Note: the PDK is modified. The flow below ran on IHP SG13G2 with a modified .lib file, in which the cells' delays, pin capacitances and power were randomly rescaled. The results are therefore not those of the original IHP SG13G2. The other PDK files (.lef, .gds, wire RC) are unchanged.

[src/rtl/aes_dec_ctrl_if.sv]
// Handshake and control bundle between the AES decryption controller,
// the key expansion unit, the round datapath and the surrounding logic.
interface aes_dec_ctrl_if;
  logic       key_load_i;
  logic       kexp_start_o;
  logic       kexp_ready_i;
  logic       text_valid_i;
  logic       text_ready_o;
  logic       dp_load_o;
  logic       dp_en_o;
  logic       dp_last_o;
  logic [3:0] round_num_o;
  logic       out_valid_o;
  logic       out_ready_i;
  logic       key_valid_o;
  logic       key_reject_o;
  logic       err_o;

  // Controller side
  modport master (
    input  key_load_i, kexp_ready_i, text_valid_i, out_ready_i,
    output kexp_start_o, text_ready_o, dp_load_o, dp_en_o, dp_last_o,
           round_num_o, out_valid_o, key_valid_o, key_reject_o, err_o
  );

  // Environment side (key expansion, datapath, upstream/downstream)
  modport slave (
    output key_load_i, kexp_ready_i, text_valid_i, out_ready_i,
    input  kexp_start_o, text_ready_o, dp_load_o, dp_en_o, dp_last_o,
           round_num_o, out_valid_o, key_valid_o, key_reject_o, err_o
  );
endinterface

[src/rtl/aes_dec_ctrl.sv]
// AES decryption sequencer: runs key expansion (with timeout), accepts one
// ciphertext block at a time and steps the datapath through the initial
// AddRoundKey plus NUM_ROUNDS inverse rounds, then holds the plaintext
// until downstream takes it.
module aes_dec_ctrl #(
  parameter int NUM_ROUNDS     = 10,
  parameter int KEYGEN_TIMEOUT = 15
) (
  input logic           clk_i,
  input logic           rst_i,
  aes_dec_ctrl_if.master bus
);

  localparam int         TMO_W    = $clog2(KEYGEN_TIMEOUT + 1);
  localparam logic [3:0] LAST_RND = 4'(NUM_ROUNDS);
  localparam logic [TMO_W-1:0] TMO_LAST = TMO_W'(KEYGEN_TIMEOUT - 1);

  typedef enum logic [2:0] {
    IDLE,
    KEYGEN,
    READY,
    ROUND,
    OUT
  } state_t;

  state_t           state, state_nxt;
  logic [3:0]       rnd_cnt, rnd_cnt_nxt;
  logic [TMO_W-1:0] tmo_cnt, tmo_cnt_nxt;
  logic             key_valid, key_valid_nxt;
  logic             err, err_nxt;

  logic       kexp_start;
  logic       text_ready;
  logic       dp_load;
  logic       dp_en;
  logic       dp_last;
  logic [3:0] round_num;
  logic       out_valid;
  logic       key_reject;

  // State register
  always_ff @(posedge clk_i) begin
    if (rst_i) state <= IDLE;
    else       state <= state_nxt;
  end

  // Round counter, keygen timeout counter and the key-valid / error flags
  always_ff @(posedge clk_i) begin
    if (rst_i) begin
      rnd_cnt   <= '0;
      tmo_cnt   <= '0;
      key_valid <= 1'b0;
      err       <= 1'b0;
    end else begin
      rnd_cnt   <= rnd_cnt_nxt;
      tmo_cnt   <= tmo_cnt_nxt;
      key_valid <= key_valid_nxt;
      err       <= err_nxt;
    end
  end

  // Next-state and output decode; everything is forced low while in reset
  always_comb begin
    state_nxt     = state;
    rnd_cnt_nxt   = rnd_cnt;
    tmo_cnt_nxt   = tmo_cnt;
    key_valid_nxt = key_valid;
    err_nxt       = err;
    kexp_start    = 1'b0;
    text_ready    = 1'b0;
    dp_load       = 1'b0;
    dp_en         = 1'b0;
    dp_last       = 1'b0;
    round_num     = 4'd0;
    out_valid     = 1'b0;
    key_reject    = 1'b0;

    case (state)
      IDLE: begin
        if (bus.key_load_i) begin
          kexp_start    = 1'b1;
          state_nxt     = KEYGEN;
          key_valid_nxt = 1'b0;
          tmo_cnt_nxt   = '0;
          err_nxt       = 1'b0;
        end
      end

      KEYGEN: begin
        key_reject = bus.key_load_i;
        if (bus.kexp_ready_i) begin
          state_nxt     = READY;
          key_valid_nxt = 1'b1;
        end else if (tmo_cnt == TMO_LAST) begin
          state_nxt = IDLE;
          err_nxt   = 1'b1;
        end else begin
          tmo_cnt_nxt = tmo_cnt + 1'b1;
        end
      end

      READY: begin
        // A key load takes priority over a pending ciphertext block
        text_ready = !bus.key_load_i;
        if (bus.key_load_i) begin
          kexp_start    = 1'b1;
          state_nxt     = KEYGEN;
          key_valid_nxt = 1'b0;
          tmo_cnt_nxt   = '0;
          err_nxt       = 1'b0;
        end else if (bus.text_valid_i) begin
          dp_load     = 1'b1;
          state_nxt   = ROUND;
          rnd_cnt_nxt = 4'd0;
        end
      end

      ROUND: begin
        // rnd_cnt holds rounds already done, so the key index is one ahead;
        // it stops at NUM_ROUNDS-1 and therefore never wraps
        key_reject = bus.key_load_i;
        dp_en      = 1'b1;
        round_num  = rnd_cnt + 4'd1;
        dp_last    = (round_num == LAST_RND);
        if (dp_last) state_nxt = OUT;
        else         rnd_cnt_nxt = rnd_cnt + 4'd1;
      end

      OUT: begin
        key_reject = bus.key_load_i;
        out_valid  = 1'b1;
        if (bus.out_ready_i) state_nxt = READY;
      end

      default: state_nxt = IDLE;
    endcase

    if (rst_i) begin
      kexp_start = 1'b0;
      text_ready = 1'b0;
      dp_load    = 1'b0;
      dp_en      = 1'b0;
      dp_last    = 1'b0;
      round_num  = 4'd0;
      out_valid  = 1'b0;
      key_reject = 1'b0;
    end
  end

  assign bus.kexp_start_o = kexp_start;
  assign bus.text_ready_o = text_ready;
  assign bus.dp_load_o    = dp_load;
  assign bus.dp_en_o      = dp_en;
  assign bus.dp_last_o    = dp_last;
  assign bus.round_num_o  = round_num;
  assign bus.out_valid_o  = out_valid;
  assign bus.key_reject_o = key_reject;
  assign bus.key_valid_o  = key_valid && !rst_i;
  assign bus.err_o        = err && !rst_i;

endmodule

[src/flat_wrapper.sv]
// flat-port wrapper written by rule: the top's interface ports become plain ports
module aes_dec_ctrl_flat 
#(
  parameter int NUM_ROUNDS     = 10,
  parameter int KEYGEN_TIMEOUT = 15
)
  (clk_i, rst_i, bus_key_load_i, bus_kexp_ready_i, bus_text_valid_i, bus_out_ready_i, bus_kexp_start_o, bus_text_ready_o, bus_dp_load_o, bus_dp_en_o, bus_dp_last_o, bus_round_num_o, bus_out_valid_o, bus_key_valid_o, bus_key_reject_o, bus_err_o);
  aes_dec_ctrl_if bus_i ();
  input logic clk_i;
  input logic rst_i;
  input wire logic [$bits(bus_i.key_load_i)-1:0] bus_key_load_i;
  input wire logic [$bits(bus_i.kexp_ready_i)-1:0] bus_kexp_ready_i;
  input wire logic [$bits(bus_i.text_valid_i)-1:0] bus_text_valid_i;
  input wire logic [$bits(bus_i.out_ready_i)-1:0] bus_out_ready_i;
  output wire logic [$bits(bus_i.kexp_start_o)-1:0] bus_kexp_start_o;
  output wire logic [$bits(bus_i.text_ready_o)-1:0] bus_text_ready_o;
  output wire logic [$bits(bus_i.dp_load_o)-1:0] bus_dp_load_o;
  output wire logic [$bits(bus_i.dp_en_o)-1:0] bus_dp_en_o;
  output wire logic [$bits(bus_i.dp_last_o)-1:0] bus_dp_last_o;
  output wire logic [$bits(bus_i.round_num_o)-1:0] bus_round_num_o;
  output wire logic [$bits(bus_i.out_valid_o)-1:0] bus_out_valid_o;
  output wire logic [$bits(bus_i.key_valid_o)-1:0] bus_key_valid_o;
  output wire logic [$bits(bus_i.key_reject_o)-1:0] bus_key_reject_o;
  output wire logic [$bits(bus_i.err_o)-1:0] bus_err_o;
  assign bus_i.key_load_i = bus_key_load_i;
  assign bus_i.kexp_ready_i = bus_kexp_ready_i;
  assign bus_i.text_valid_i = bus_text_valid_i;
  assign bus_i.out_ready_i = bus_out_ready_i;
  assign bus_kexp_start_o = bus_i.kexp_start_o;
  assign bus_text_ready_o = bus_i.text_ready_o;
  assign bus_dp_load_o = bus_i.dp_load_o;
  assign bus_dp_en_o = bus_i.dp_en_o;
  assign bus_dp_last_o = bus_i.dp_last_o;
  assign bus_round_num_o = bus_i.round_num_o;
  assign bus_out_valid_o = bus_i.out_valid_o;
  assign bus_key_valid_o = bus_i.key_valid_o;
  assign bus_key_reject_o = bus_i.key_reject_o;
  assign bus_err_o = bus_i.err_o;
  aes_dec_ctrl #(.NUM_ROUNDS(NUM_ROUNDS), .KEYGEN_TIMEOUT(KEYGEN_TIMEOUT)) u_core (.clk_i(clk_i), .rst_i(rst_i), .bus(bus_i));
endmodule
[config.mk]
export PLATFORM = ihp-sg13g2
export DESIGN_NAME = aes_dec_ctrl_flat
export DESIGN_NICKNAME = d
export VERILOG_FILES = /design/src/rtl/aes_dec_ctrl_if.sv /design/src/rtl/aes_dec_ctrl.sv /design/src/flat_wrapper.sv
export SDC_FILE = /design/constraint.sdc
export NUM_CORES = 1
export LEC_CHECK = 0
export ABC_AREA = 1
export BUFFER_PORTS_ARGS = -buffer_cell sg13g2_buf_2
export CORE_MARGIN = 24
export CORE_UTILIZATION = 30
export DETAILED_ROUTE_END_ITERATION = 8
export LIB_FILES = /design/modified/sg13g2_stdcell_typ_1p20V_25C.lib
export MAX_ROUTING_LAYER = Metal4
export PLACE_DENSITY = 0.49
export SKIP_CTS_REPAIR_TIMING = 1
export SYNTH_ARGS = -nofsm -noshare
export SYNTH_HDL_FRONTEND = slang
export SYNTH_SLANG_ARGS = --single-unit
export TNS_END_PERCENT = 1
[constraint.sdc]
create_clock -name clk_i -period 1.1 [get_ports clk_i]
set_input_delay 0.165 -clock clk_i [delete_from_list [all_inputs] [get_ports clk_i]]
set_output_delay 0.165 -clock clk_i [all_outputs]
set_load 0.05 [all_outputs]
[ihp-sg13g2_excerpts/config.mk]
# From ihp-sg13g2/config.mk (excerpt)
# The design's config.mk overrides what is set with ?=.
export DONT_USE_CELLS += \
sg13g2_lgcp_1 \
sg13g2_sighold \
sg13g2_slgcp_1 \
sg13g2_dfrbp_2
export MIN_ROUTING_LAYER    ?= Metal2
export MAX_ROUTING_LAYER    ?= Metal5
[ihp-sg13g2_excerpts/tech.lef]
# From ihp-sg13g2/lef/sg13g2_tech.lef (excerpt)
LAYER Metal2
  TYPE ROUTING ;
  DIRECTION VERTICAL ;
  PITCH 0.48 ;
  WIDTH 0.20 ;
END Metal2
LAYER Metal3
  TYPE ROUTING ;
  DIRECTION HORIZONTAL ;
  PITCH 0.42 ;
  WIDTH 0.20 ;
END Metal3
LAYER Metal4
  TYPE ROUTING ;
  DIRECTION VERTICAL ;
  PITCH 0.48 ;
  WIDTH 0.20 ;
END Metal4
LAYER Metal5
  TYPE ROUTING ;
  DIRECTION HORIZONTAL ;
  PITCH 0.42 ;
  WIDTH 0.20 ;
END Metal5
# From ihp-sg13g2/lef/sg13g2_stdcell.lef (excerpt)
SITE CoreSite
  CLASS CORE ;
  SIZE 0.48 BY 3.78 ;
END CoreSite
[ihp-sg13g2_excerpts/setRC.tcl]
# From ihp-sg13g2/setRC.tcl (excerpt)
# kohm/um and pF/um, for estimates until the routed wires are extracted.
set_layer_rc -layer Metal2 -resistance 2.53519E-03 -capacitance 1.69121E-04
set_layer_rc -layer Metal3 -resistance 1.54329E-03 -capacitance 1.82832E-04
set_layer_rc -layer Metal4 -resistance 6.31424E-04 -capacitance 1.66454E-04
set_layer_rc -layer Metal5 -resistance 6.84051E-04 -capacitance 8.57431E-05
set_wire_rc -signal -resistance 2.07259E-03 -capacitance 1.73072E-04
set_wire_rc -clock -resistance 2.48603E-03 -capacitance 1.44812E-04
[ihp-sg13g2_excerpts/modified/cells.lib]
/* modified .lib: these are not the original PDK's values */
/* An excerpt, not the whole library; the values are the modified ones that the flow read. It holds,
   for a selection of cell families, the type with the most instances after synthesis of the first
   run. It also covers part of the worst setup path after layout of the first run. Delay tables are
   given for some arcs of that path, cut to the rows and columns near its slews and loads. Further
   tables are examples, with their first few index points only. Other cells, attributes and tables
   are omitted. */
/* /design/modified/sg13g2_stdcell_typ_1p20V_25C.lib (modified) */
library (sg13g2_stdcell_typ_1p20V_25C) {
  delay_model : table_lookup;
  capacitive_load_unit (1,pf);
  leakage_power_unit : "1pW";
  time_unit : "1ns";
  voltage_unit : "1V";
  input_threshold_pct_fall : 50;
  input_threshold_pct_rise : 50;
  nom_voltage : 1.2;
  output_threshold_pct_fall : 50;
  output_threshold_pct_rise : 50;
  slew_lower_threshold_pct_fall : 20;
  slew_lower_threshold_pct_rise : 20;
  slew_upper_threshold_pct_fall : 80;
  slew_upper_threshold_pct_rise : 80;
  power_lut_template (POWER_7x7ds1) {
    variable_1 : input_transition_time;
    variable_2 : total_output_net_capacitance;
  }
  lu_table_template (TIMING_DELAY_7x7ds1) {
    variable_1 : input_net_transition;
    variable_2 : total_output_net_capacitance;
  }
  power_lut_template (passive_POWER_7x1ds1) {
    variable_1 : input_transition_time;
  }
  cell (sg13g2_a21oi_1) {
    area : 9.072;
    cell_leakage_power : 41.2117;
    pin (Y) {
      direction : "output";
      function : "!((A1*A2)+B1)";
      max_capacitance : 0.3;
      timing () {
        related_pin : "A1";
        timing_sense : negative_unate;
        timing_type : combinational;
        cell_rise (TIMING_DELAY_7x7ds1) {
          index_1 ("0.0186, 0.0966, 0.174");
          index_2 ("0.001, 0.0234");
          values ( \
            "0.055354, 0.21087", \
            "0.0857244, 0.249171", \
            "0.102349, 0.281373" \
          );
        }
      }
    }
    pin (A1) {
      direction : "input";
      capacitance : 0.00204947;
    }
    pin (A2) {
      direction : "input";
      capacitance : 0.00207365;
    }
    pin (B1) {
      direction : "input";
      capacitance : 0.00195724;
    }
  }
  cell (sg13g2_and3_1) {
    area : 12.7008;
    cell_leakage_power : 71.8644;
    pin (X) {
      direction : "output";
      function : "(A*B*C)";
      max_capacitance : 0.3;
      timing () {
        related_pin : "A";
        timing_sense : positive_unate;
        timing_type : combinational;
        cell_rise (TIMING_DELAY_7x7ds1) {
          index_1 ("0.0186, 0.0966");
          index_2 ("0.001, 0.0234");
          values ( \
            "0.0872034, 0.160543", \
            "0.118049, 0.191883" \
          );
        }
      }
    }
    pin (A) {
      direction : "input";
      capacitance : 0.00245965;
    }
    pin (B) {
      direction : "input";
      capacitance : 0.00243898;
    }
    pin (C) {
      direction : "input";
      capacitance : 0.00244681;
    }
  }
  cell (sg13g2_buf_1) {
    area : 7.2576;
    cell_leakage_power : 60.6744;
    pin (X) {
      direction : "output";
      function : "A";
      max_capacitance : 0.3;
    }
    pin (A) {
      direction : "input";
      capacitance : 0.00153911;
    }
  }
  cell (sg13g2_buf_8) {
    area : 23.5872;
    pin (X) {
      direction : "output";
      function : "A";
      max_capacitance : 2.4;
      timing () {
        related_pin : "A";
        timing_sense : positive_unate;
        timing_type : combinational;
        cell_rise (TIMING_DELAY_7x7ds1) {
          index_1 ("0.0186, 0.0966");
          index_2 ("0.001, 0.1872");
          values ( \
            "0.0720728, 0.166037", \
            "0.120845, 0.216327" \
          );
        }
      }
    }
    pin (A) {
      direction : "input";
      capacitance : 0.00582473;
    }
  }
  cell (sg13g2_dfrbpq_1) {
    area : 48.9888;
    cell_leakage_power : 224.627;
    pin (Q) {
      direction : "output";
      function : "IQ";
      max_capacitance : 0.3;
    }
    pin (CLK) {
      direction : "input";
      capacitance : 0.00182799;
      internal_power () {
        rise_power (passive_POWER_7x1ds1) {
          index_1 ("0.0186, 0.0966");
          values ( \
            "0.0111573, 0.0107671" \
          );
        }
      }
    }
    pin (D) {
      direction : "input";
      capacitance : 0.000936949;
    }
    pin (RESET_B) {
      direction : "input";
      capacitance : 0.0033572;
    }
    ff (IQ,IQN) {
      clear : "RESET_B'";
      clocked_on : "CLK";
      next_state : "D";
    }
  }
  cell (sg13g2_dfrbpq_2) {
    area : 50.8032;
    pin (Q) {
      direction : "output";
      function : "IQ";
      max_capacitance : 0.6;
      timing () {
        related_pin : "CLK";
        timing_sense : non_unate;
        timing_type : rising_edge;
        cell_rise (TIMING_DELAY_7x7ds1) {
          index_1 ("0.0186, 0.0966");
          index_2 ("0.001, 0.0468, 0.078");
          values ( \
            "0.224422, 0.320588, 0.378957", \
            "0.274738, 0.370892, 0.429217" \
          );
        }
      }
    }
    pin (CLK) {
      direction : "input";
      capacitance : 0.00183418;
    }
    pin (D) {
      direction : "input";
      capacitance : 0.000939365;
    }
    pin (RESET_B) {
      direction : "input";
      capacitance : 0.00338628;
    }
    ff (IQ,IQN) {
      clear : "RESET_B'";
      clocked_on : "CLK";
      next_state : "D";
    }
  }
  cell (sg13g2_inv_1) {
    area : 5.4432;
    cell_leakage_power : 30.2415;
    pin (Y) {
      direction : "output";
      function : "!(A)";
      max_capacitance : 0.3;
    }
    pin (A) {
      direction : "input";
      capacitance : 0.00197854;
    }
  }
  cell (sg13g2_inv_4) {
    area : 10.8864;
    pin (Y) {
      direction : "output";
      function : "!(A)";
      max_capacitance : 1.2;
      timing () {
        related_pin : "A";
        timing_sense : negative_unate;
        timing_type : combinational;
        cell_rise (TIMING_DELAY_7x7ds1) {
          index_1 ("0.0186, 0.0966, 0.174");
          index_2 ("0.001, 0.0936, 0.156");
          values ( \
            "0.0230598, 0.116485, 0.176386", \
            "0.0428711, 0.175017, 0.237236", \
            "0.0523998, 0.221269, 0.290966" \
          );
        }
        cell_fall (TIMING_DELAY_7x7ds1) {
          index_1 ("0.0186, 0.0966, 0.174");
          index_2 ("0.001, 0.0936");
          values ( \
            "0.0224451, 0.0995177", \
            "0.0441328, 0.162394", \
            "0.0551088, 0.209245" \
          );
        }
      }
    }
    pin (A) {
      direction : "input";
      capacitance : 0.00774256;
    }
  }
  cell (sg13g2_nand2_1) {
    area : 7.2576;
    cell_leakage_power : 38.1854;
    pin (Y) {
      direction : "output";
      function : "!(A*B)";
      max_capacitance : 0.3;
    }
    pin (A) {
      direction : "input";
      capacitance : 0.00259734;
    }
    pin (B) {
      direction : "input";
      capacitance : 0.00268031;
    }
  }
  cell (sg13g2_nand2_2) {
    area : 10.8864;
    pin (Y) {
      direction : "output";
      function : "!(A*B)";
      max_capacitance : 0.6;
      timing () {
        related_pin : "B";
        timing_sense : negative_unate;
        timing_type : combinational;
        cell_fall (TIMING_DELAY_7x7ds1) {
          index_1 ("0.0186, 0.0966, 0.174");
          index_2 ("0.001, 0.0468");
          values ( \
            "0.0365584, 0.145172", \
            "0.0625175, 0.185467", \
            "0.0770917, 0.219856" \
          );
        }
      }
    }
    pin (A) {
      direction : "input";
      capacitance : 0.00503246;
    }
    pin (B) {
      direction : "input";
      capacitance : 0.00514182;
    }
  }
  cell (sg13g2_nand3_1) {
    area : 9.072;
    pin (Y) {
      direction : "output";
      function : "!(A*B*C)";
      max_capacitance : 0.3;
      timing () {
        related_pin : "A";
        timing_sense : negative_unate;
        timing_type : combinational;
        cell_fall (TIMING_DELAY_7x7ds1) {
          index_1 ("0.0186, 0.0966");
          index_2 ("0.001, 0.0234, 0.039");
          values ( \
            "0.0478833, 0.196465, 0.297904", \
            "0.0756685, 0.236618, 0.338635" \
          );
        }
      }
    }
    pin (A) {
      direction : "input";
      capacitance : 0.00259179;
    }
    pin (B) {
      direction : "input";
      capacitance : 0.00270854;
    }
    pin (C) {
      direction : "input";
      capacitance : 0.00268125;
    }
  }
  cell (sg13g2_nor2_1) {
    area : 7.2576;
    cell_leakage_power : 40.6325;
    pin (Y) {
      direction : "output";
      function : "!(A+B)";
      max_capacitance : 0.3;
      internal_power () {
        related_pin : "B";
        rise_power (POWER_7x7ds1) {
          index_1 ("0.0186, 0.0966");
          index_2 ("0.001, 0.0234, 0.039");
          values ( \
            "0.00395054, 0.00468944, 0.00469388", \
            "0.003803, 0.00424148, 0.00430429" \
          );
        }
      }
    }
    pin (A) {
      direction : "input";
      capacitance : 0.00231092;
    }
    pin (B) {
      direction : "input";
      capacitance : 0.00221849;
    }
  }
  cell (sg13g2_nor2_2) {
    area : 10.8864;
    pin (Y) {
      direction : "output";
      function : "!(A+B)";
      max_capacitance : 0.3;
      timing () {
        related_pin : "A";
        timing_sense : negative_unate;
        timing_type : combinational;
        cell_rise (TIMING_DELAY_7x7ds1) {
          index_1 ("0.0186, 0.0966, 0.174");
          index_2 ("0.001, 0.0234");
          values ( \
            "0.044122, 0.118947", \
            "0.0702555, 0.153326", \
            "0.0835412, 0.180018" \
          );
        }
      }
    }
    pin (A) {
      direction : "input";
      capacitance : 0.00441052;
    }
    pin (B) {
      direction : "input";
      capacitance : 0.00425928;
    }
  }
  cell (sg13g2_o21ai_1) {
    area : 9.072;
    cell_leakage_power : 43.0576;
    pin (Y) {
      direction : "output";
      function : "!((A1+A2)*B1)";
      max_capacitance : 0.3;
      timing () {
        related_pin : "A1";
        timing_sense : negative_unate;
        timing_type : combinational;
        cell_rise (TIMING_DELAY_7x7ds1) {
          index_1 ("0.0186, 0.0966");
          index_2 ("0.001, 0.0234, 0.039");
          values ( \
            "0.0554784, 0.18561, 0.274717", \
            "0.0791391, 0.212507, 0.301848" \
          );
        }
      }
      internal_power () {
        related_pin : "B1";
        rise_power (POWER_7x7ds1) {
          index_1 ("0.0186, 0.0966");
          index_2 ("0.001, 0.0234, 0.039");
          values ( \
            "0.00238207, 0.00310443, 0.00309371", \
            "0.00216635, 0.00277245, 0.00282726" \
          );
        }
      }
    }
    pin (A1) {
      direction : "input";
      capacitance : 0.00242752;
    }
    pin (A2) {
      direction : "input";
      capacitance : 0.00240523;
    }
    pin (B1) {
      direction : "input";
      capacitance : 0.00231093;
    }
  }
  cell (sg13g2_or2_1) {
    area : 9.072;
    cell_leakage_power : 55.1496;
    pin (X) {
      direction : "output";
      function : "(A+B)";
      max_capacitance : 0.3;
      timing () {
        related_pin : "A";
        timing_sense : positive_unate;
        timing_type : combinational;
        cell_rise (TIMING_DELAY_7x7ds1) {
          index_1 ("0.0186, 0.0966, 0.174");
          index_2 ("0.001, 0.0234");
          values ( \
            "0.045657, 0.0990962", \
            "0.0757596, 0.129623", \
            "0.0951726, 0.14974" \
          );
        }
      }
    }
    pin (A) {
      direction : "input";
      capacitance : 0.00182687;
    }
    pin (B) {
      direction : "input";
      capacitance : 0.00169987;
    }
  }
  cell (sg13g2_tiehi) {
    area : 7.2576;
    cell_leakage_power : 33.6783;
    pin (L_HI) {
      direction : "output";
      function : "1";
    }
  }
  cell (sg13g2_xnor2_1) {
    area : 14.5152;
    cell_leakage_power : 89.5928;
    pin (Y) {
      direction : "output";
      function : "!(A^B)";
      max_capacitance : 0.3;
      timing () {
        related_pin : "A";
        timing_sense : non_unate;
        timing_type : combinational;
        cell_rise (TIMING_DELAY_7x7ds1) {
          index_1 ("0.0186, 0.0966, 0.174");
          index_2 ("0.001, 0.0234");
          values ( \
            "0.0614676, 0.210649", \
            "0.0925897, 0.246999", \
            "0.111923, 0.278395" \
          );
        }
      }
    }
    pin (A) {
      direction : "input";
      capacitance : 0.00421634;
    }
    pin (B) {
      direction : "input";
      capacitance : 0.00381623;
    }
  }
}
The following results are with the modified .lib, not the original.
* After elaboration in Yosys (flattened, before gate mapping)
Cells that the tools add are included.
** Operators by class
- Add/subtract/negate cells :: 2
- Equality and inequality tests :: 19
- Multiplexer cells :: 41
- Reduce and logical (&&, ||, !) cells :: 14
** Operators with widths (count)
- $mux W4 :: 8
- $mux W1 :: 21
- $mux W3 :: 7
- $ne A2 B2 Y1 const B :: 8
- $pmux W4 S2 :: 2
- $pmux W3 S5 :: 1
- $reduce_and A4 Y1 :: 3
- $add A4 B1 Y4 const B :: 2
- $eq A4 B4 Y1 const B :: 2
- $eq A3 B2 Y1 const B :: 2
- $ne A2 B1 Y1 const B :: 3
- $reduce_and A5 Y1 :: 1
- $pmux W1 S2 :: 2
- $reduce_bool A2 Y1 :: 2
- $eq A3 B1 Y1 const B :: 1
- $eq A3 B3 Y1 const B :: 1
- $logic_not A3 Y1 :: 1
- $ne A3 B2 Y1 const B :: 1
- $ne A3 B3 Y1 const B :: 1
- $reduce_and A3 Y1 :: 1
- $reduce_or A3 Y1 :: 1
- $logic_and A1 B1 Y1 :: 2
- $logic_not A1 Y1 :: 2
- $reduce_or A2 Y1 :: 1
** Storage, ports and cells
- Register bits after elaboration :: 13
- Bits of input ports :: 6
- Output and inout port bits :: 13
- Logic and storage cells :: 81

* Logic depth before layout (Yosys ltp)
Gate-level depths: netlist of the first run.
- Depth in word-level cells :: 4
- Mapped depth :: 8

* Worst setup path after synthesis of the first run
No wires, ideal clock.
- Kind :: register -> register
- Start point :: register u_core.state[0]
- End point :: register u_core.rnd_cnt[0]
- Setup time :: 0.170 ns
- Arrival :: 1.200 ns
- Required time :: 0.930 ns
- Slack :: -0.270 ns
- Stages on the path, launching flop included :: 9
- Cell sequence :: dfrbpq_1 > inv_4 > nor2_2 > nand2_2 > nor2_2 > inv_1 > nor2_2 > a21oi_1 > a21oi_1
** On the way
- Cells in the longest elaborated chain, start to end :: 3
- Elaborated cells between the ends (all ways) :: 8
** RTL lines
- from (decl) :: line aes_dec_ctrl.sv:26 : state_t state, state_nxt;
- from (signal assigned) :: line aes_dec_ctrl.sv:44 : else state <= state_nxt;
- $eq A3 B2 Y1 :: line aes_dec_ctrl.sv:78 : case (state)
- $ne A2 B2 Y1 (no source line) / $reduce_bool A2 Y1 (equally long branches)
- $reduce_and A4 Y1 (no source line)
- to (signal assigned) :: line aes_dec_ctrl.sv:55 : rnd_cnt <= rnd_cnt_nxt;
- to (decl) :: line aes_dec_ctrl.sv:27 : logic [3:0] rnd_cnt, rnd_cnt_nxt;
Parallel ways exist; a longest one is shown, timed or not.
A chain may end at the register's enable or synchronous reset.

* Worst setup path after layout of the first run
- Start point :: register u_core.state[0]
- End point :: output bus_round_num_o[2]
** On the way
- Cells in the longest elaborated chain, start to end :: 3
** RTL lines
- $eq A3 B2 Y1 :: line aes_dec_ctrl.sv:78
- $mux W4 :: line aes_dec_ctrl.sv:78
- $mux W4 :: line aes_dec_ctrl.sv:138 : if (rst_i) begin
- to (decl) :: line flat_wrapper.sv:20 : output wire logic [$bits(bus_i.round_num_o)-1:0] bus_round_num_o;
Every way passes these cells.

* The excerpt's cells in the synthesized netlist of the first run
** Cells by type
- nor2_1 :: count 25, total area 181.4 µm²
- inv_1 :: count 15, total area 81.6 µm²
- dfrbpq_1 :: count 13, total area 636.9 µm²
- nand2_1 :: count 12, total area 87.1 µm²
- o21ai_1 :: count 11, total area 99.8 µm²
- a21oi_1 :: count 10, total area 90.7 µm²
- nand3_1 :: count 6, total area 54.4 µm²
- nor2_2 :: count 4, total area 43.5 µm²
- nand2_2 :: count 3, total area 32.7 µm²
- buf_1 :: count 2, total area 14.5 µm²
- xnor2_1 :: count 1, total area 14.5 µm²
- and3_1 :: count 1, total area 12.7 µm²
- inv_4 :: count 1, total area 10.9 µm²
- or2_1 :: count 1, total area 9.1 µm²
- tiehi :: count 1, total area 7.3 µm²
- types not in the excerpt (7) :: count 19, total area 199.6 µm²
- all cells :: count 125, total area 1576.7 µm²

* Worst setup path after layout of the first run, arc by arc
Extracted parasitics: loads include the wires, and delays are computed at the effective capacitance, not at the whole load.
** Start of the path
- Kind :: register -> output
- Clock arrival at the launching flip-flop :: 0.2199 ns
** Arc by arc
- dfrbpq_2 :: timing arc CLK -> Q, edge in and out rise -> rise, wire delay to the input 0.0000 ns, slew at the input 0.0572 ns, output load 0.0170 pF, cell delay 0.2830 ns, output arrival 0.5028 ns
- inv_4 :: timing arc A -> Y, edge in and out rise -> fall, wire delay to the input 0.0002 ns, slew at the input 0.0634 ns, output load 0.0115 pF, cell delay 0.0463 ns, output arrival 0.5492 ns
- nor2_2 :: timing arc A -> Y, edge in and out fall -> rise, wire delay to the input 0.0000 ns, slew at the input 0.0303 ns, output load 0.0138 pF, cell delay 0.0915 ns, output arrival 0.6407 ns
- nand2_2 :: timing arc B -> Y, edge in and out rise -> fall, wire delay to the input 0.0002 ns, slew at the input 0.0872 ns, output load 0.0181 pF, cell delay 0.1044 ns, output arrival 0.7453 ns
- inv_4 :: timing arc A -> Y, edge in and out fall -> rise, wire delay to the input 0.0003 ns, slew at the input 0.0750 ns, output load 0.0090 pF, cell delay 0.0478 ns, output arrival 0.7935 ns
- nand3_1 :: timing arc A -> Y, edge in and out rise -> fall, wire delay to the input 0.0001 ns, slew at the input 0.0367 ns, output load 0.0092 pF, cell delay 0.1098 ns, output arrival 0.9034 ns
- nor2_2 :: timing arc A -> Y, edge in and out fall -> rise, wire delay to the input 0.0001 ns, slew at the input 0.1079 ns, output load 0.0068 pF, cell delay 0.0940 ns, output arrival 0.9975 ns
- buf_8 :: timing arc A -> X, edge in and out rise -> rise, wire delay to the input 0.0000 ns, slew at the input 0.0644 ns, output load 0.0538 pF, cell delay 0.1271 ns, output arrival 1.1246 ns
** At the end point
- Arrival :: 1.1257 ns
- Required time :: 0.9350 ns
- Slack :: -0.1907 ns

The following results are with the modified .lib, not the original.
==> impl_metrics.prom, run 1 <==
# TYPE chip_impl_metric gauge
chip_impl_info{name="run_status",value="finished, violations left"} 1
chip_impl_info{name="violations",value="negative setup slack"} 1
chip_impl_metric{name="drc_errors",unit=""} 0
chip_impl_info{name="rsz0062_at_grt",value="yes"} 1
chip_impl_metric{name="number_of_rows_in_the_core_area",unit=""} 18
chip_impl_metric{name="net-switching-power",unit="mW"} 0.437
chip_impl_info{name="critical_path.top_delay_family",value="simple AND/OR/NAND/NOR gates"} 1
chip_impl_metric{name="power.leakage",unit="nW"} 99.9
chip_impl_metric{name="data_arrival_time_of_the_worst_path",unit="ps"} 1130
chip_impl_metric{name="number_of_vias_in_the_routed_layout",unit=""} 910
chip_impl_metric{name="final.min_clock_period",unit="ps"} 1290
chip_impl_metric{name="port-buffer-count",unit=""} 18
chip_impl_info{name="setup.worst_path.end_class",value="output pin"} 1
chip_impl_info{name="standard_cell_with_the_maximum_stage_delay_on_the_critical_path",value="sg13g2_dfrbpq_2"} 1
chip_impl_metric{name="ant_nets",unit=""} 0
chip_impl_metric{name="clkTransAtPathRegs",unit="ps"} 60
chip_impl_metric{name="netlist_instances",unit=""} 125
chip_impl_metric{name="drt_pass1_iterations",unit=""} 4
chip_impl_metric{name="hold_path_depth",unit=""} 3
chip_impl_metric{name="grt_first_pass_wirelength",unit="um"} 5020
chip_impl_metric{name="detail_route.vias_per_cell",unit=""} 4.84
chip_impl_metric{name="setup_viol",unit=""} 22
chip_impl_metric{name="drive_gt1_share",unit="%"} 28.2
chip_impl_metric{name="synth.lib_cells_used.distinct",unit=""} 22
chip_impl_metric{name="critical_path.n_buffers_inverters",unit=""} 3
chip_impl_metric{name="finalHoldWorstSlack",unit="ps"} 175
chip_impl_metric{name="wl_per_cell",unit="um"} 17.3
chip_impl_metric{name="slew_headroom",unit="%"} 93.5
chip_impl_metric{name="synthToLayoutAreaGrowth",unit="%"} 44.2
chip_impl_metric{name="design.die.area",unit="sq um"} 14500
chip_impl_info{name="worstPathCellList",value="inv_4 > nor2_2 > nand2_2 > inv_4 > nand3_1 > nor2_2 > buf_8"} 1
chip_impl_metric{name="reg2reg_setup_slack",unit="ps"} -100
chip_impl_metric{name="post_synthesis_mean_instance_area",unit="sq um"} 12.6
chip_impl_metric{name="dr.first_iter.drc_count",unit=""} 36
chip_impl_metric{name="cts_buf_count",unit=""} 3
chip_impl_metric{name="nNetsFinal",unit=""} 195
chip_impl_metric{name="finalWirelength",unit="um"} 3250
chip_impl_metric{name="insertedDiodeCount",unit=""} 0
chip_impl_metric{name="detailedPlacementHpwl",unit="um"} 2630
chip_impl_metric{name="period_share",unit="%"} 117
chip_impl_metric{name="total_number_of_clock_tree_sinks",unit=""} 13
chip_impl_metric{name="critical_path_s_largest_stage_delay",unit="ps"} 280
chip_impl_info{name="timing_worst_setup_path_type",value="reg2out"} 1
chip_impl_metric{name="pin_count_of_the_biggest_net_entering_global_routing",unit=""} 9
chip_impl_metric{name="clock_latency_of_the_later_clocked_register_in_the_worst_skew_pair",unit="ps"} 220
chip_impl_metric{name="portion_of_total_power_attributed_to_the_clock_network",unit="%"} 14.1
chip_impl_metric{name="fin_worst_skew",unit="ps"} 2.70
chip_impl_metric{name="place_ws",unit="ps"} 7.95
chip_impl_metric{name="final-hold-violation-count",unit=""} 0
chip_impl_metric{name="setup_ws",unit="ps"} -191
chip_impl_metric{name="worst_pin_slew",unit="ps"} 164
chip_impl_metric{name="finalMaxSlewViolations",unit=""} 0
chip_impl_metric{name="taps",unit=""} 0
chip_impl_metric{name="clk_path_buf_depth",unit=""} 2
chip_impl_metric{name="cell_internal_power_dissipation",unit="mW"} 1.41
chip_impl_info{name="worstHoldEndpoint",value="u_core.key_valid"} 1
chip_impl_metric{name="worst_ir_drop_vdd",unit="mV"} 4.57
chip_impl_info{name="synth_top_cell_by_area",value="sg13g2_dfrbpq_1"} 1
chip_impl_metric{name="antenna_found_initial",unit=""} 0
chip_impl_info{name="synth_top_cells_by_count",value="sg13g2_nor2_1 (25), sg13g2_inv_1 (15), sg13g2_dfrbpq_1 (13)"} 1
chip_impl_info{name="ys.flop_type",value="sg13g2_dfrbpq_1"} 1
chip_impl_metric{name="synth_top_area_share",unit="%"} 40.4
chip_impl_info{name="rr_startpoint",value="u_core.state[0]"} 1
chip_impl_info{name="cts_root_buffer",value="sg13g2_buf_4"} 1
chip_impl_info{name="hold_path.class",value="in2reg"} 1
chip_impl_metric{name="power.density",unit="nW/um^2"} 812
chip_impl_metric{name="die-width",unit="um"} 120
chip_impl_metric{name="top_level_ports",unit=""} 19
chip_impl_metric{name="multi_input_comb_area",unit="sq um"} 853
chip_impl_info{name="cts_tree",value="built"} 1
chip_impl_metric{name="htreeDepth",unit=""} 1
chip_impl_metric{name="number_of_max_fanout_violations_in_the_final_report",unit=""} 0
chip_impl_metric{name="crit_path_max_fanout",unit=""} 4
chip_impl_metric{name="worst-endpoint-required",unit="ps"} 940
chip_impl_metric{name="r2r.worst_path.cells",unit=""} 8
chip_impl_metric{name="synth-seq-area-share",unit="%"} 40.4
chip_impl_metric{name="yosys_warnings",unit=""} 1
chip_impl_metric{name="final_cells",unit=""} 188
chip_impl_metric{name="comb_power_share",unit="%"} 42.5
chip_impl_metric{name="swShare",unit="%"} 23.7
chip_impl_metric{name="groute.usage.overall",unit="%"} 4.35
chip_impl_metric{name="globalRoute.totalOverflow",unit=""} 0
chip_impl_metric{name="coreArea",unit="sq um"} 4930
chip_impl_info{name="worst_r2r_endpoint",value="u_core.tmo_cnt[1]"} 1
chip_impl_metric{name="fraction_of_power_consumed_by_sequential_logic",unit="%"} 43.5
chip_impl_metric{name="numPlacedInstances",unit=""} 175
chip_impl_metric{name="grt_pass1_vias",unit=""} 908
chip_impl_metric{name="synth.cell_area",unit="sq um"} 1580
chip_impl_metric{name="height_of_the_chip",unit="um"} 120
chip_impl_metric{name="final_layout_fill_cell_count",unit=""} 315
chip_impl_info{name="min-delay-start",value="bus_kexp_ready_i"} 1
chip_impl_metric{name="floorplan.initialDensity",unit="%"} 32.0
chip_impl_metric{name="max_clock_freq",unit="MHz"} 775
chip_impl_metric{name="ys_ff_latch",unit=""} 13
chip_impl_info{name="synth_top_cells_by_area",value="sg13g2_dfrbpq_1 (40%), sg13g2_nor2_1 (12%), sg13g2_o21ai_1 (6.3%)"} 1
chip_impl_metric{name="maxCapViolCount",unit=""} 0
chip_impl_info{name="cell_with_the_most_instances_after_synthesis",value="sg13g2_nor2_1"} 1
chip_impl_metric{name="gp_congestion",unit=""} 0.581
chip_impl_info{name="crit_path_start_kind",value="register"} 1
chip_impl_metric{name="register_area",unit="sq um"} 644
==> flip-flops by register name, summed over array words and instances, names as in the netlist <==
name              cells
u_core.err            1
u_core.state          3
u_core.key_valid      1
u_core.rnd_cnt        4
u_core.tmo_cnt        4
==> layer usage <==
layer	up-vias	wire length, um	global-route usage, %
Metal5	-	0	-
Metal4	0	5	0
Metal3	4	1460	5.69
Metal1	523	-	-
Metal2	383	1780	6.96
==> worst register-to-register path: stages (launching register included) <==
cell             delay [ps]
sg13g2_dfrbpq_2         280
sg13g2_inv_4             50
sg13g2_nor2_2            90
sg13g2_buf_1            110
sg13g2_nand3_1          110
sg13g2_o21ai_1          170
sg13g2_inv_2            100
sg13g2_o21ai_1           90
sg13g2_nor2_1            50
==> worst max-delay path by stage <==
stage	from	to	slack (ps)	cells after the start
after floorplan	u_core.state[0]	u_core.rnd_cnt[0]	-220	8
after global placement	u_core.state[1]	u_core.rnd_cnt[1]	4	8
after detailed placement	u_core.state[0]	bus_round_num_o[2]	8	7
after CTS	u_core.state[0]	bus_round_num_o[2]	-260	7
after global routing	u_core.state[0]	bus_round_num_o[2]	-260	7
final	u_core.state[0]	bus_round_num_o[2]	-190	7
==> power groups by stage <==
stage / Sequential, mW / Combinational, mW / Clock, mW
6_report: 0.803 / 0.785 / 0.260
3_5_place_dp: 0.809 / 0.664 / 0
3_3_place_gp: 0.808 / 0.670 / 0
5_1_grt: 0.810 / 0.871 / 0.288
2_1_floorplan: 0.805 / 0.445 / 0
4_1_cts: 0.798 / 0.667 / 0.267
==> placed cells by master, fill, tap and decap left out, drive strengths merged <==
cell    netlist  final
inv          18     19
a21oi        10     10
xnor2         1      1
and3          1      1
xor2          1      1
nand2b        1      1
o21ai        11     11
or2           1      1
tiehi         1     13
nor2         29     29
nand2        15     15
dfrbpq       13     13
nor2b         8      8
nor3          7      7
nand3         6      6
buf           2     52
==> metrics by stage <==
step / total power [mW] / TNS (ps) / util (%) / area [sq um]
after floorplan: 1.25 / -851 / - / 1670
after global placement: 1.48 / 0 / 40.1 / 1980
final: 1.85 / -2190 / 46.1 / 2270
after CTS: 1.73 / -2100 / 41.1 / 2030
after detailed placement: 1.47 / 0 / 40.1 / 1980
after global routing: 1.97 / -4450 / 46.1 / 2270
==> logic make-up after synthesis <==
group                  count (synthesis)  synth area share [%]
other                                  1                 0.460
AO/OA/AOI/OAI                         21                  12.1
XOR/XNOR                               2                  1.84
flip-flops                            13                  40.4
AND/OR/NAND/NOR                       68                  37.5
buffers and inverters                 20                  7.71
==> area by class of cell <==
type	count	area share [%]
clock buffers	3	1.92
clock inverters	1	0.239
inverters	18	5.03
multi-input cells	91	37.5
flip-flops and latches	13	28.3
tie cells	13	4.15
repair buffers	49	22.8
Note: power is estimated with default switching activity, not from simulation.
==> run 2, diff against run 1 <==
--- a/config.mk
+++ b/config.mk
@@ -7,13 +7,14 @@
 export LEC_CHECK = 0
 export ABC_AREA = 1
 export BUFFER_PORTS_ARGS = -buffer_cell sg13g2_buf_2
-export CORE_MARGIN = 24
-export CORE_UTILIZATION = 30
+export CORE_AREA = 24 24 87 90
 export DETAILED_ROUTE_END_ITERATION = 8
+export DIE_AREA = 0 0 111 114
 export LIB_FILES = /design/modified/sg13g2_stdcell_typ_1p20V_25C.lib
 export MAX_ROUTING_LAYER = Metal4
-export PLACE_DENSITY = 0.49
+export PLACE_DENSITY = 0.63
 export SKIP_CTS_REPAIR_TIMING = 1
+export SLEW_MARGIN = 25
 export SYNTH_ARGS = -nofsm -noshare
 export SYNTH_HDL_FRONTEND = slang
 export SYNTH_SLANG_ARGS = --single-unit
==> constraint.sdc (replaced) <==
create_clock -name clk_i -period 1.1 [get_ports clk_i]
set_input_delay 0.165 -clock clk_i [delete_from_list [all_inputs] [get_ports clk_i]]
set_output_delay 0.165 -clock clk_i [all_outputs]
set_load 0.005 [all_outputs]
The following results are with the modified .lib, not the original.
==> impl_metrics.prom, run 2 (synthesized netlist as in run 1, its figures left out) <==
# TYPE chip_impl_metric gauge
chip_impl_metric{name="metal3_wirelength",unit="um"} 1380
chip_impl_info{name="worstHoldEndpoint",value="u_core.key_valid"} 1
chip_impl_metric{name="placed_cell_area",unit="sq um"} 1860
chip_impl_metric{name="reg2reg_setup_slack",unit="ps"} -100
chip_impl_metric{name="dr.first_iter.drc_count",unit=""} 68
chip_impl_info{name="hold_path.class",value="in2reg"} 1
chip_impl_metric{name="setup_viol",unit=""} 17
chip_impl_metric{name="clkTransAtPathRegs",unit="ps"} 80
chip_impl_metric{name="net-switching-power",unit="mW"} 0.364
chip_impl_metric{name="period_share",unit="%"} 113
chip_impl_metric{name="wl_per_cell",unit="um"} 17.7
chip_impl_metric{name="cts_buf_count",unit=""} 3
chip_impl_metric{name="power.density",unit="nW/um^2"} 795
chip_impl_metric{name="detail_route.vias_per_cell",unit=""} 5.20
chip_impl_info{name="worst_r2r_endpoint",value="u_core.tmo_cnt[3]"} 1
chip_impl_metric{name="maxCapViolCount",unit=""} 0
chip_impl_metric{name="setup_ws",unit="ps"} -145
chip_impl_metric{name="drc_errors",unit=""} 0
chip_impl_metric{name="total_number_of_clock_tree_sinks",unit=""} 13
chip_impl_info{name="reg.largest.list",value="u_core.rnd_cnt (4), u_core.tmo_cnt (4), u_core.state (3)"} 1
chip_impl_info{name="worstPathCellList",value="inv_4 > nor2_2 > nand2_2 > inv_4 > nand3_1 > nor2_1 > buf_2"} 1
chip_impl_metric{name="grt_first_pass_wirelength",unit="um"} 5040
chip_impl_metric{name="top_level_ports",unit=""} 19
chip_impl_metric{name="drive_gt1_share",unit="%"} 27.5
chip_impl_metric{name="antenna_found_initial",unit=""} 0
chip_impl_metric{name="design.die.area",unit="sq um"} 12700
chip_impl_info{name="cp_common_cell",value="sg13g2_inv_4"} 1
chip_impl_metric{name="post-route-cell-area",unit="sq um"} 1960
chip_impl_metric{name="globalRoute.totalOverflow",unit=""} 0
chip_impl_metric{name="place_ws",unit="ps"} -9.78
chip_impl_metric{name="nNetsFinal",unit=""} 174
chip_impl_metric{name="finalMaxSlewViolations",unit=""} 0
chip_impl_metric{name="finalWirelength",unit="um"} 2960
chip_impl_metric{name="worst-endpoint-required",unit="ps"} 940
chip_impl_metric{name="r2r.worst_path.cells",unit=""} 7
chip_impl_metric{name="comb_power_share",unit="%"} 37.0
chip_impl_metric{name="numPlacedInstances",unit=""} 159
chip_impl_metric{name="data_arrival_time_of_the_worst_path",unit="ps"} 1080
chip_impl_info{name="most_common_library_cell_in_the_layout_ignoring_fill_and_taps",value="sg13g2_nor2_1"} 1
chip_impl_metric{name="wl_metal4",unit="um"} 19
chip_impl_metric{name="pin_count_of_the_biggest_net_entering_global_routing",unit=""} 9
chip_impl_info{name="run_status",value="finished, violations left"} 1
chip_impl_metric{name="height_of_the_chip",unit="um"} 114
chip_impl_metric{name="worst_pin_slew",unit="ps"} 252
chip_impl_metric{name="number_of_rows_in_the_core_area",unit=""} 16
chip_impl_metric{name="floorplan.initialDensity",unit="%"} 41.5
chip_impl_metric{name="synthToLayoutAreaGrowth",unit="%"} 24.1
chip_impl_metric{name="die-width",unit="um"} 111
chip_impl_metric{name="grt_pass1_vias",unit=""} 914
chip_impl_metric{name="drt_pass1_iterations",unit=""} 4
chip_impl_info{name="standard_cell_with_the_maximum_stage_delay_on_the_critical_path",value="sg13g2_dfrbpq_2"} 1
chip_impl_metric{name="final_layout_fill_cell_count",unit=""} 245
chip_impl_metric{name="port-buffer-count",unit=""} 18
chip_impl_metric{name="cell_internal_power_dissipation",unit="mW"} 1.19
chip_impl_metric{name="totalNegativeSetupSlack",unit="ps"} -1410
chip_impl_metric{name="worst_ir_drop_vdd",unit="mV"} 5.81
chip_impl_metric{name="final-hold-violation-count",unit=""} 0
chip_impl_metric{name="swShare",unit="%"} 23.4
chip_impl_metric{name="final_cells",unit=""} 167
chip_impl_metric{name="fraction_of_power_consumed_by_sequential_logic",unit="%"} 51.6
chip_impl_metric{name="detail_route.wirelength.metal2",unit="um"} 1550
chip_impl_metric{name="hold_path_depth",unit=""} 3
chip_impl_metric{name="crit_path_max_fanout",unit=""} 4
chip_impl_metric{name="number_of_max_fanout_violations_in_the_final_report",unit=""} 0
chip_impl_metric{name="gp_congestion",unit=""} 0.629
chip_impl_info{name="rr_startpoint",value="u_core.state[0]"} 1
chip_impl_info{name="rsz0062_at_grt",value="yes"} 1
chip_impl_info{name="cts_root_buffer",value="sg13g2_buf_2"} 1
chip_impl_info{name="crit_path_start_kind",value="register"} 1
chip_impl_metric{name="coreArea",unit="sq um"} 3800
chip_impl_metric{name="final.min_clock_period",unit="ps"} 1250
chip_impl_metric{name="groute.usage.overall",unit="%"} 4.91
chip_impl_metric{name="ant_nets",unit=""} 0
chip_impl_metric{name="fin_worst_skew",unit="ps"} 2.45
chip_impl_metric{name="detailedPlacementHpwl",unit="um"} 2450
chip_impl_metric{name="max_clock_freq",unit="MHz"} 803
chip_impl_info{name="min-delay-start",value="bus_kexp_ready_i"} 1
chip_impl_info{name="mostFrequentLayoutCells",value="sg13g2_nor2_1 (22), sg13g2_buf_2 (21), sg13g2_inv_1 (14)"} 1
chip_impl_info{name="timing_worst_setup_path_type",value="reg2out"} 1
chip_impl_metric{name="critical_path_s_largest_stage_delay",unit="ps"} 300
chip_impl_metric{name="slew_headroom",unit="%"} 90.0
chip_impl_info{name="cts_tree",value="built"} 1
chip_impl_info{name="violations",value="negative setup slack"} 1
chip_impl_metric{name="taps",unit=""} 0
chip_impl_metric{name="number_of_vias_in_the_routed_layout",unit=""} 868
chip_impl_metric{name="portion_of_total_power_attributed_to_the_clock_network",unit="%"} 11.3
chip_impl_metric{name="power.leakage",unit="nW"} 66.9
chip_impl_metric{name="htreeDepth",unit=""} 1
chip_impl_metric{name="insertedDiodeCount",unit=""} 0
chip_impl_metric{name="clock_latency_of_the_later_clocked_register_in_the_worst_skew_pair",unit="ps"} 210
chip_impl_metric{name="clk_path_buf_depth",unit=""} 2
chip_impl_info{name="setup.worst_path.end_class",value="output pin"} 1
==> run 2: cell types whose count changed in the layout (fill, tap and decap cells not counted), sizes merged <==
cell / before / now
buf: 52 / 31
==> run 2: metal layers <==
layer | part of all wire (%) | global-route usage [%] | vias to the layer above
Metal1 | - | - | 479
Metal2 | 53 | 8.37 | 383
Metal3 | 47 | 5.97 | 6
Metal4 | 0.64 | 0 | 0
Metal5 | 0 | - | -
==> run 2: critical path: cells and delay by family, from the launching register on <==
| family | cells | cell delay (ps) |
|---|---|---|
| simple gates | 4 | 360 |
| flops | 1 | 300 |
| buf+inv | 3 | 210 |
==> run 2: worst max-delay path by stage <==
stage                         start            endpoint  slack, ps
floorplan           u_core.state[0]   u_core.rnd_cnt[1]        140
global placement    u_core.state[0]   u_core.rnd_cnt[1]         -5
detailed placement  u_core.state[2]   u_core.rnd_cnt[1]        -10
CTS                 u_core.state[0]  bus_round_num_o[2]       -230
global route        u_core.state[0]  bus_round_num_o[2]       -290
finish              u_core.state[0]  bus_round_num_o[2]       -150
==> run 2: area by class of cell <==
cell class              count  area [sq um]  area share, %
multi-input cells          91           836           42.8
flip-flops and latches     13           642           32.8
repair buffers             28           236           12.1
inverters                  18           114           5.84
tie cells                  13          94.3           4.82
clock buffers               3          27.2           1.39
clock inverters             1          5.44          0.278
==> run 2: stage by stage <==
step / hold WS [ps] / total power, mW / utilization [%]
floorplan: 300 / 1.20 / -
global placement: 366 / 1.34 / 48.8
detailed placement: 371 / 1.34 / 48.8
CTS: 179 / 1.51 / 49.7
global route: 180 / 1.66 / 51.4
finish: 188 / 1.56 / 51.4
==> run 2: power groups by stage <==
| stage | clock (mW) | combinational (mW) | sequential (mW) |
|---|---|---|---|
| detailed placement | 0 | 0.524 | 0.812 |
| global route | 0.204 | 0.651 | 0.810 |
| global placement | 0 | 0.527 | 0.811 |
| floorplan | 0 | 0.396 | 0.803 |
| CTS | 0.186 | 0.527 | 0.794 |
| finish | 0.176 | 0.576 | 0.803 |
==> run 3, diff against run 2 <==
--- a/config.mk
+++ b/config.mk
@@ -5,9 +5,9 @@
 export SDC_FILE = /design/constraint.sdc
 export NUM_CORES = 1
 export LEC_CHECK = 0
-export ABC_AREA = 1
 export BUFFER_PORTS_ARGS = -buffer_cell sg13g2_buf_2
 export CORE_AREA = 24 24 87 90
+export CTS_BUF_LIST = sg13g2_buf_8
 export DETAILED_ROUTE_END_ITERATION = 8
 export DIE_AREA = 0 0 111 114
 export LIB_FILES = /design/modified/sg13g2_stdcell_typ_1p20V_25C.lib
The following results are with the modified .lib, not the original.
==> impl_metrics.prom, run 3 <==
# TYPE chip_impl_metric gauge
chip_impl_info{name="critical_path.top_delay_family",value="simple AND/OR/NAND/NOR gates"} 1
chip_impl_metric{name="clk_path_buf_depth",unit=""} 2
chip_impl_metric{name="synth.lib_cells_used.distinct",unit=""} 30
chip_impl_metric{name="finalMaxSlewViolations",unit=""} 0
chip_impl_metric{name="cts_buf_count",unit=""} 3
chip_impl_metric{name="drive_gt1_share",unit="%"} 28.6
chip_impl_metric{name="synth-seq-area-share",unit="%"} 39.9
chip_impl_metric{name="die-width",unit="um"} 111
chip_impl_metric{name="max_clock_freq",unit="MHz"} 847
chip_impl_metric{name="critical_path_s_largest_stage_delay",unit="ps"} 270
chip_impl_metric{name="slew_headroom",unit="%"} 92.3
chip_impl_metric{name="power.density",unit="nW/um^2"} 604
chip_impl_metric{name="netlist_instances",unit=""} 109
chip_impl_metric{name="dr.first_iter.drc_count",unit=""} 107
chip_impl_metric{name="clock_latency_of_the_later_clocked_register_in_the_worst_skew_pair",unit="ps"} 160
chip_impl_info{name="rsz0062_at_grt",value="yes"} 1
chip_impl_metric{name="critical_path.n_buffers_inverters",unit=""} 2
chip_impl_metric{name="grt_pass1_vias",unit=""} 891
chip_impl_metric{name="ant_nets",unit=""} 0
chip_impl_info{name="violations",value="negative setup slack"} 1
chip_impl_metric{name="worst-endpoint-required",unit="ps"} 940
chip_impl_info{name="synth_top_cells_by_area",value="sg13g2_dfrbpq_1 (40%), sg13g2_a21oi_1 (6.8%), sg13g2_a221oi_1 (4.5%)"} 1
chip_impl_metric{name="hold_path_depth",unit=""} 3
chip_impl_metric{name="top_level_ports",unit=""} 19
chip_impl_metric{name="maxCapViolCount",unit=""} 0
chip_impl_metric{name="final.min_clock_period",unit="ps"} 1180
chip_impl_metric{name="multi_input_comb_area",unit="sq um"} 860
chip_impl_metric{name="nNetsFinal",unit=""} 161
chip_impl_metric{name="finalWirelength",unit="um"} 3240
chip_impl_metric{name="post-route-cell-area",unit="sq um"} 2000
chip_impl_metric{name="final_layout_fill_cell_count",unit=""} 244
chip_impl_metric{name="wl_per_cell",unit="um"} 21.0
chip_impl_metric{name="place_ws",unit="ps"} -2.16
chip_impl_info{name="worstPathCellList",value="buf_2 > nor4_2 > and2_1 > and2_1 > buf_2"} 1
chip_impl_metric{name="total_number_of_clock_tree_sinks",unit=""} 13
chip_impl_metric{name="drc_errors",unit=""} 0
chip_impl_metric{name="finalHoldWorstSlack",unit="ps"} 233
chip_impl_info{name="timing_worst_setup_path_type",value="reg2out"} 1
chip_impl_info{name="most_common_library_cell_in_the_layout_ignoring_fill_and_taps",value="sg13g2_buf_2"} 1
chip_impl_metric{name="synth.cell_area",unit="sq um"} 1600
chip_impl_metric{name="grt_first_pass_wirelength",unit="um"} 4960
chip_impl_metric{name="height_of_the_chip",unit="um"} 114
chip_impl_info{name="worst_r2r_endpoint",value="u_core.state[1]"} 1
chip_impl_metric{name="floorplan.initialDensity",unit="%"} 42.0
chip_impl_metric{name="insertedDiodeCount",unit=""} 0
chip_impl_metric{name="port-buffer-count",unit=""} 18
chip_impl_metric{name="setup_ws",unit="ps"} -80.3
chip_impl_info{name="cts_root_buffer",value="sg13g2_buf_8"} 1
chip_impl_info{name="reg.largest.list",value="u_core.rnd_cnt (4), u_core.tmo_cnt (4), u_core.state (3)"} 1
chip_impl_info{name="mostFrequentLayoutCells",value="sg13g2_buf_2 (21), sg13g2_buf_1 (13), sg13g2_tiehi (13)"} 1
chip_impl_metric{name="synthToLayoutAreaGrowth",unit="%"} 25.2
chip_impl_metric{name="number_of_rows_in_the_core_area",unit=""} 16
chip_impl_metric{name="worst_ir_drop_vdd",unit="mV"} 9.86
chip_impl_info{name="standard_cell_with_the_maximum_stage_delay_on_the_critical_path",value="sg13g2_dfrbpq_2"} 1
chip_impl_info{name="crit_path_start_kind",value="register"} 1
chip_impl_metric{name="data_arrival_time_of_the_worst_path",unit="ps"} 1020
chip_impl_metric{name="post-layout-total-power",unit="mW"} 1.21
chip_impl_info{name="cts_tree",value="built"} 1
chip_impl_metric{name="antenna_found_initial",unit=""} 0
chip_impl_metric{name="reg2reg_setup_slack",unit="ps"} -30
chip_impl_info{name="rr_startpoint",value="u_core.state[1]"} 1
chip_impl_metric{name="number_of_max_fanout_violations_in_the_final_report",unit=""} 0
chip_impl_metric{name="detailedPlacementHpwl",unit="um"} 2520
chip_impl_metric{name="crit_path_max_fanout",unit=""} 5
chip_impl_metric{name="htreeDepth",unit=""} 1
chip_impl_info{name="worstHoldEndpoint",value="u_core.state[2]"} 1
chip_impl_info{name="setup.worst_path.end_class",value="output pin"} 1
chip_impl_metric{name="gp_congestion",unit=""} 0.643
chip_impl_metric{name="synth_top_area_share",unit="%"} 39.9
chip_impl_metric{name="fin_worst_skew",unit="ps"} 2.06
chip_impl_metric{name="drt_pass1_iterations",unit=""} 4
chip_impl_metric{name="yosys_warnings",unit=""} 1
chip_impl_metric{name="post-route-util",unit="%"} 52.6
chip_impl_info{name="min-delay-start",value="bus_out_ready_i"} 1
chip_impl_info{name="synth_top_cells_by_count",value="sg13g2_dfrbpq_1 (13), sg13g2_a21oi_1 (12), sg13g2_nor2_1 (10)"} 1
chip_impl_metric{name="design.die.area",unit="sq um"} 12700
chip_impl_metric{name="worst_pin_slew",unit="ps"} 194
chip_impl_info{name="setup.worst_path.start",value="u_core.state[0]"} 1
chip_impl_info{name="hold_path.class",value="in2reg"} 1
chip_impl_metric{name="number_of_vias_in_the_routed_layout",unit=""} 877
chip_impl_metric{name="ys_ff_latch",unit=""} 13
chip_impl_metric{name="taps",unit=""} 0
chip_impl_metric{name="pin_count_of_the_biggest_net_entering_global_routing",unit=""} 9
chip_impl_metric{name="detail_route.vias_per_cell",unit=""} 5.69
chip_impl_metric{name="setup_viol",unit=""} 14
chip_impl_metric{name="placed_cell_area",unit="sq um"} 1830
chip_impl_info{name="run_status",value="finished, violations left"} 1
chip_impl_metric{name="power.leakage",unit="nW"} 65.1
chip_impl_metric{name="period_share",unit="%"} 107
chip_impl_metric{name="final-hold-violation-count",unit=""} 0
chip_impl_metric{name="post_synthesis_mean_instance_area",unit="sq um"} 14.6
chip_impl_metric{name="clkTransAtPathRegs",unit="ps"} 30
chip_impl_metric{name="r2r.worst_path.cells",unit=""} 4
chip_impl_metric{name="coreArea",unit="sq um"} 3800
chip_impl_info{name="ys.flop_type",value="sg13g2_dfrbpq_1"} 1
chip_impl_info{name="cell_with_the_most_instances_after_synthesis",value="sg13g2_dfrbpq_1"} 1
chip_impl_metric{name="globalRoute.totalOverflow",unit=""} 0
chip_impl_metric{name="register_area",unit="sq um"} 646
chip_impl_metric{name="groute.usage.overall",unit="%"} 4.96
chip_impl_info{name="synth_top_cell_by_area",value="sg13g2_dfrbpq_1"} 1
==> run 3: cell count changes in the layout (fill, tap and decap cells not counted), sizes merged, moves of 4 or more <==
| cell | delta |
|---|---|
| and2 | +4 |
| inv | -11 |
| a221oi | +5 |
| o21ai | -4 |
| nor2 | -18 |
| buf | +6 |
| nand2 | -7 |
==> run 3: power by group <==
part | switching, mW | internal [mW] | total (mW)
sequential | 0.00618 | 0.660 | 0.666
clock | 0.0924 | 0.345 | 0.438
combinational | 0.0478 | 0.0569 | 0.105
==> run 3: logic make-up (layout without fill, tap and decap cells) <==
family / count (synthesis) / in the layout / share of synthesized area (%)
XOR/XNOR: 3 / 3 / 2.73
other: 1 / 13 / 0.455
flip-flops: 13 / 13 / 39.9
AO/OA/AOI/OAI: 27 / 27 / 17.7
buffers and inverters: 12 / 45 / 8.18
AND/OR/NAND/NOR: 53 / 53 / 31.0
==> run 3: how the worst max path moves through the flow <==
stage	slack [ps]	cells after the start	end
after floorplan	80	5	u_core.tmo_cnt[3]
after detailed placement	-2	4	u_core.tmo_cnt[2]
after global routing	-130	5	bus_dp_load_o
after CTS	-190	4	bus_round_num_o[2]
after global placement	20	5	u_core.key_valid
final	-80	5	bus_dp_load_o
==> run 3: stage by stage <==
step,setup TNS (ps),cells
after global placement,0,145
after global routing,-1600,154
after detailed placement,-3.01,145
after CTS,-1560,149
after floorplan,0,121
final,-373,154
==> run 3: per-layer routing <==
| metal | global-route usage (%) | vias to the layer above | wire, um |
|---|---|---|---|
| Metal1 | - | 476 | - |
| Metal3 | 5.66 | 22 | 1360 |
| Metal5 | - | - | 0 |
| Metal4 | 0.193 | 0 | 117 |
| Metal2 | 8.79 | 379 | 1760 |
==> run 3: cell type report <==
cell class	instances	area share, %
clock inverter	1	0.272
tie	13	4.72
multi-input combinational	83	43.0
inverter	7	1.91
clock buffer	3	3.54
sequential	13	32.3
timing repair buffer	34	14.2
==> run 3: worst min-delay path, cell delays in order <==
cell            delay [ps]
sg13g2_buf_2            80
sg13g2_o21ai_1          50
sg13g2_and2_1           60
